### config.mk
export PLATFORM = ihp-sg13g2
export DESIGN_NAME = ofs_plat_avalon_mem_almfull_cmd_buf
export DESIGN_NICKNAME = d
export VERILOG_FILES = /design/src/rtl/ofs_plat_avalon_mem_almfull_cmd_buf.sv
export SDC_FILE = /design/constraint.sdc
export NUM_CORES = 2
export LEC_CHECK = 0
export BUFFER_PORTS_ARGS = -buffer_cell sg13g2_buf_2
export CORE_MARGIN = 20
export CORE_UTILIZATION = 43
export DETAILED_ROUTE_END_ITERATION = 8
export PLACE_DENSITY_LB_ADDON = 0.05
export SYNTH_ARGS = -nofsm -noshare
export SYNTH_HDL_FRONTEND = slang
export SYNTH_SLANG_ARGS = --single-unit
### constraint.sdc
create_clock -name clk -period 1.3 [get_ports clk]
set_input_delay 0.26 -clock clk [delete_from_list [all_inputs] [get_ports clk]]
set_output_delay 0.26 -clock clk [all_outputs]
set_load 0.1 [all_outputs]
### src/rtl/ofs_plat_avalon_mem_almfull_cmd_buf.sv
// ofs_plat_avalon_mem_almfull_cmd_buf
//
// Command buffer placed directly upstream of a clock-crossing shim that runs
// in almost-full mode. The source side is standard Avalon-MM, where
// waitrequest is honoured combinationally. The sink side only issues a command
// in a cycle where the sink's registered almost-full waitrequest is low. The
// sink's post-waitrequest allowance is never used, so a command is never
// stranded in the shim.
//
// Each accepted source cycle occupies one FIFO entry, so a write burst takes
// one entry per beat. Commands leave in acceptance order.
//
// Optional statistics are enabled by defining the macro
// OFS_PLAT_AVALON_MEM_ALMFULL_CMD_BUF_STATS_EN. Without it, both stat outputs
// are tied to zero and no stat registers exist.

module ofs_plat_avalon_mem_almfull_cmd_buf #(
    parameter int ADDR_WIDTH      = 32,
    parameter int DATA_WIDTH      = 512,
    parameter int BURST_CNT_WIDTH = 7,
    parameter int USER_WIDTH      = 1,
    parameter int DEPTH           = 4
) (
    input  logic                          clk,
    input  logic                          reset,

    input  logic                          src_read,
    input  logic                          src_write,
    input  logic [ADDR_WIDTH-1:0]         src_address,
    input  logic [BURST_CNT_WIDTH-1:0]    src_burstcount,
    input  logic [DATA_WIDTH-1:0]         src_writedata,
    input  logic [DATA_WIDTH/8-1:0]       src_byteenable,
    input  logic [USER_WIDTH-1:0]         src_user,
    output logic                          src_waitrequest,

    output logic                          snk_read,
    output logic                          snk_write,
    output logic [ADDR_WIDTH-1:0]         snk_address,
    output logic [BURST_CNT_WIDTH-1:0]    snk_burstcount,
    output logic [DATA_WIDTH-1:0]         snk_writedata,
    output logic [DATA_WIDTH/8-1:0]       snk_byteenable,
    output logic [USER_WIDTH-1:0]         snk_user,
    input  logic                          snk_waitrequest,

    output logic [31:0]                   stat_stall_cycles,
    output logic [$clog2(DEPTH):0]        stat_peak_occupancy
);

    localparam int PW  = $clog2(DEPTH);
    localparam int CW  = PW + 1;
    localparam int BEW = DATA_WIDTH / 8;
    localparam int EW  = 2 + ADDR_WIDTH + BURST_CNT_WIDTH + DATA_WIDTH + BEW + USER_WIDTH;

    localparam logic [CW-1:0] FULL_CNT  = CW'(DEPTH);
    localparam logic [CW-1:0] ZERO_CNT  = {CW{1'b0}};
    localparam logic [CW-1:0] ONE_CNT   = {{(CW-1){1'b0}}, 1'b1};
    localparam logic [PW-1:0] ONE_PTR   = {{(PW-1){1'b0}}, 1'b1};

    // Entry storage. Data is not reset; only the control state is reset.
    logic [EW-1:0]   mem_q [DEPTH];

    logic [PW-1:0]   wr_ptr_q, wr_ptr_d;
    logic [PW-1:0]   rd_ptr_q, rd_ptr_d;
    logic [CW-1:0]   count_q,  count_d;

    logic            enq_s;
    logic            deq_s;
    logic            head_valid_s;
    logic [EW-1:0]   enq_entry_s;
    logic [EW-1:0]   head_entry_s;
    logic            head_read_s;
    logic            head_write_s;

    // Back-pressure to the source depends only on the registered occupancy.
    assign src_waitrequest = (count_q == FULL_CNT);

    // Enqueue/dequeue decisions and next-state control for pointers and count.
    always_comb begin
        enq_s        = (src_read | src_write) & ~src_waitrequest;
        head_valid_s = (count_q != ZERO_CNT);
        deq_s        = head_valid_s & ~snk_waitrequest;
        enq_entry_s  = {src_read, src_write, src_address, src_burstcount,
                        src_writedata, src_byteenable, src_user};

        // DEPTH is a power of 2, so pointers wrap naturally modulo DEPTH.
        if (enq_s) begin
            wr_ptr_d = wr_ptr_q + ONE_PTR;
        end else begin
            wr_ptr_d = wr_ptr_q;
        end

        if (deq_s) begin
            rd_ptr_d = rd_ptr_q + ONE_PTR;
        end else begin
            rd_ptr_d = rd_ptr_q;
        end

        case ({enq_s, deq_s})
            2'b10:   count_d = count_q + ONE_CNT;
            2'b01:   count_d = count_q - ONE_CNT;
            default: count_d = count_q;
        endcase
    end

    // Control state register, cleared asynchronously so buffered entries are discarded.
    always_ff @(posedge clk or posedge reset) begin
        if (reset) begin
            wr_ptr_q <= {PW{1'b0}};
            rd_ptr_q <= {PW{1'b0}};
            count_q  <= ZERO_CNT;
        end else begin
            wr_ptr_q <= wr_ptr_d;
            rd_ptr_q <= rd_ptr_d;
            count_q  <= count_d;
        end
    end

    // Entry storage write on each accepted source cycle.
    always_ff @(posedge clk) begin
        if (enq_s) begin
            mem_q[wr_ptr_q] <= enq_entry_s;
        end
    end

    // Present the head entry. Strobes are only asserted in a cycle where the
    // head retires, so the sink's waitrequest allowance is never consumed.
    always_comb begin
        head_entry_s = mem_q[rd_ptr_q];
        {head_read_s, head_write_s, snk_address, snk_burstcount,
         snk_writedata, snk_byteenable, snk_user} = head_entry_s;
        snk_read  = deq_s & head_read_s;
        snk_write = deq_s & head_write_s;
    end

`ifdef OFS_PLAT_AVALON_MEM_ALMFULL_CMD_BUF_STATS_EN
    logic [31:0]   stall_q, stall_d;
    logic [CW-1:0] peak_q,  peak_d;

    // Stall counter saturates; peak tracks the occupancy after this edge so it
    // always includes the count currently visible.
    always_comb begin
        if (head_valid_s && snk_waitrequest && (stall_q != 32'hFFFF_FFFF)) begin
            stall_d = stall_q + 32'd1;
        end else begin
            stall_d = stall_q;
        end

        if (count_d > peak_q) begin
            peak_d = count_d;
        end else begin
            peak_d = peak_q;
        end
    end

    // Statistics registers, cleared with the control state.
    always_ff @(posedge clk or posedge reset) begin
        if (reset) begin
            stall_q <= 32'd0;
            peak_q  <= ZERO_CNT;
        end else begin
            stall_q <= stall_d;
            peak_q  <= peak_d;
        end
    end

    assign stat_stall_cycles   = stall_q;
    assign stat_peak_occupancy = peak_q;
`else
    assign stat_stall_cycles   = 32'd0;
    assign stat_peak_occupancy = {CW{1'b0}};
`endif

endmodule

==> impl_results.md <==
- IO Count: 1275
- Worst path slowest cell: mux4_1
- CTS tree: done
- Setup CP Type: flip-flop to output port
- Max transition margin: 88.11%
- Fin. max-slew vios: 0
- Yosys top cell area share: 59.32%
- Worst-path clk slew: roughly 20 ps
- Yosys reg bits: between 2000 and 2500
- Final WS setup: -607.4 ps
- Syn. warnings: 1
- Maximum clock rate: about 520 MHz
- First-pass GRT wire length: 643300 µm
- TritonCTS Buffers: roughly 390
- Largest cells by area after synthesis: dfrbpq_1 59%, mux2_1 22%, mux4_1 12%
- Worst EP required: 1040 ps
- Die area: 532900 µm²
- Run status: finished, violations left
- GR Overflow Total: 0
- Starting Density: 43.38%
- WL/cell: 39.68 µm
- Cell mode on critical path: buf_16
- DIE WIDTH: 730.0 µm
- Max-fanout violation count: 1
- Post-synth cell types: 24
- CP delay by family, top: buffers and inverters
- Layout Nets: roughly 12000
- Period utilization: 146.7%
- Cell breakdown of the critical path: buf_16 > buf_16 > buf_16 > buf_16 > buf_16 > buf_16 > mux4_1 > buf_16
- Worst Path Max Fanout: 8
- Largest net degree at the start of global routing: 17
- Detailed-router iteration count before antenna repair: 4
- Final instance count without filler cells: ~11000
- Clock Latency Late Sink: 480 ps
- Critical path's largest stage delay: 310 ps
- Row count: between 150 and 200
- DR DRC count: 0
- CTS max path bufs: 4
- Register area share after synthesis: 59.32%
- Unrepaired setup endpoints after global routing: true
- Total negative slack: -318180 ps
- Violated checks: max-fanout violations, negative setup slack
- CP endpoint kind: output port
- HPWL after detailed placement: 357900 µm
- Core area: 471900 µm²
- N_taps: 0
- Vias in the first global route: 73700
- Share of layout cells above drive strength 1: 21.82%
- Aggregate routed wire length: 451900 µm
- Type of origin of the critical path: flip-flop
- Buf/Inv on CP: 7
- Final setup viols: 1170
- Port buffer count: 1239
- WP data arrival: 1650 ps
- Initial antenna violation count: 86
- Post-synth top area cell: dfrbpq_1
- Mapped Area: ~200000 µm²
- Post-route ant nets: 0
- Inst Count DP: between 10000 and 15000
- Max Cap Viol: 0
- Cells after synthesis: roughly 6700
- HP Class: primary input to flip-flop
- Die H: about 730 µm
- Clock sinks: 2479
- H-tree levels: 6
- Worst slew pin tran: 298.2 ps
- Clock skew: 19.13 ps
- Total GRT Usage: 10.59%
- Via-per-instance ratio: between 5 and 6
- Hold Vio Cnt, Final: 0
- Final Wtd Congestion: 0.5770
- Via count: 63540
- Minimum clock period: 1907 ps
- Initial drt markers: 2198
- Avg Cell Area, Syn: ~30 µm²
- FF-to-FF setup slack: -120 ps
- Synth-to-Final Area Change: 42.73%
- Root buffer cell: buf_16
==> per-layer routing <==
layer   part of all wire [%]  wire (µm)  vias up  track usage, %
Metal2                    49     223100    29260           23.05
Metal4                  0.48       2175      140       0.0007604
Metal5                  0.23       1036        -               0
Metal3                    50     225500      437           19.51
Metal1                     -          -    33710               -
==> what timing repair did <==
action / CTS / global route
setup buffers: 71 / 37
gates resized for setup: 286 / 92
pin swaps: 4 / 0
hold endpoints to repair: 2475 / 0
hold buffers: 619 / 0
setup endpoints to repair: 1374 / 2608
==> worst register-to-register path, stage by stage (launching register included) <==
cell	delay (ps)
dfrbpq_1	180
nor2_2	80
nand2_2	90
buf_1	80
buf_1	60
nand4_1	60
buf_4	160
buf_4	190
buf_8	120
buf_2	110
mux2_1	170
==> registers in the layout, summed over array words and instances, names as in the netlist <==
name      cells
rd_ptr_q      2
count_q       3
mem_q      2472
wr_ptr_q      2
==> Yosys cell counts <==
master       n
nor2_2       1
nand4_1      4
nand2b_1     4
tiehi        1
xor2_1       1
nand3_1      4
nand2_1      5
tielo        1
or2_2        1
buf_8      224
inv_1        6
nor2_1       1
mux4_1     618
buf_4       24
dfrbpq_1  2479
o21ai_1      4
a21oi_1      3
buf_16      67
buf_1      718
mux2_1    2474
xnor2_1      4
nand2_2      1
buf_2       63
and2_1       2
==> metrics by stage <==
step / cell area, µm² / utilization [%] / worst slack (ps) / hold WS (ps)
after floorplan: 223100 / - / -51.83 / 298.7
after global placement: 258100 / 54.70 / -318.5 / 302.0
after detailed placement: 258200 / 54.72 / -587.8 / 308.4
after CTS: 291100 / 61.68 / -826.3 / 23.79
after global routing: 292200 / 61.91 / -854.9 / 66.16
final: 292200 / 61.92 / -607.4 / 195.7
==> cells by family (layout without fill, tap and decap cells) <==
family                 count (synthesis)  count (layout)  share of synthesized area [%]
flip-flops                          2479            2479                          59.32
XOR/XNOR                               5               5                        0.03545
AND/OR/NAND/NOR                       23              23                         0.1028
multiplexers                        3092            3092                          33.43
buffers and inverters               1102            3270                          7.076
other                                  2            2511                       0.007090
AO/OA/AOI/OAI                          7               7                        0.03102
==> placed cells by master (no fill, tap or decap), types with 35 or more instances in the layout <==
cell type	netlist	final
buf_1	718	167
dlygate4sd3_1	0	619
mux4_1	618	618
buf_2	63	752
tielo	1	35
mux2_1	2474	2474
buf_16	67	1230
buf_8	224	286
buf_4	24	209
dfrbpq_1	2479	2477
tiehi	1	2472
==> worst paths after layout <==
| kind | cells after the start | start | endpoint |
|---|---|---|---|
| worst max-delay path | 8 | rd_ptr_q[0]$_DFFE_PP0P_ | snk_writedata[471] |
| worst min-delay path | 5 | snk_waitrequest | count_q[0]$_DFFE_PP0P_ |
| worst max register to register | 10 | count_q[0]$_DFFE_PP0P_ | mem_q[1][277]$_DFFE_PP_ |
| worst min register to register | 1 | mem_q[3][385]$_DFFE_PP_ | mem_q[3][385]$_DFFE_PP_ |
| max in group asynchronous | 3 | reset | rd_ptr_q[0]$_DFFE_PP0P_ |
| min in group asynchronous | 3 | reset | wr_ptr_q[0]$_DFFE_PP0P_ |
==> cell type report <==
type                            instances  area [µm²]
Antenna cell                            4       21.77
Tie cell                             2507       18190
Fill cell                           20670      179700
Inverter                                6       32.66
Timing Repair Buffer                 2862       65530
Multi-Input combinational cell       3127       68790
Clock buffer                          401       18190
Sequential cell                      2479      121400
Clock inverter                          1       5.443
Power is not shown: default switching activity piles up to over one toggle a cycle in this logic, so the estimate is an artifact.
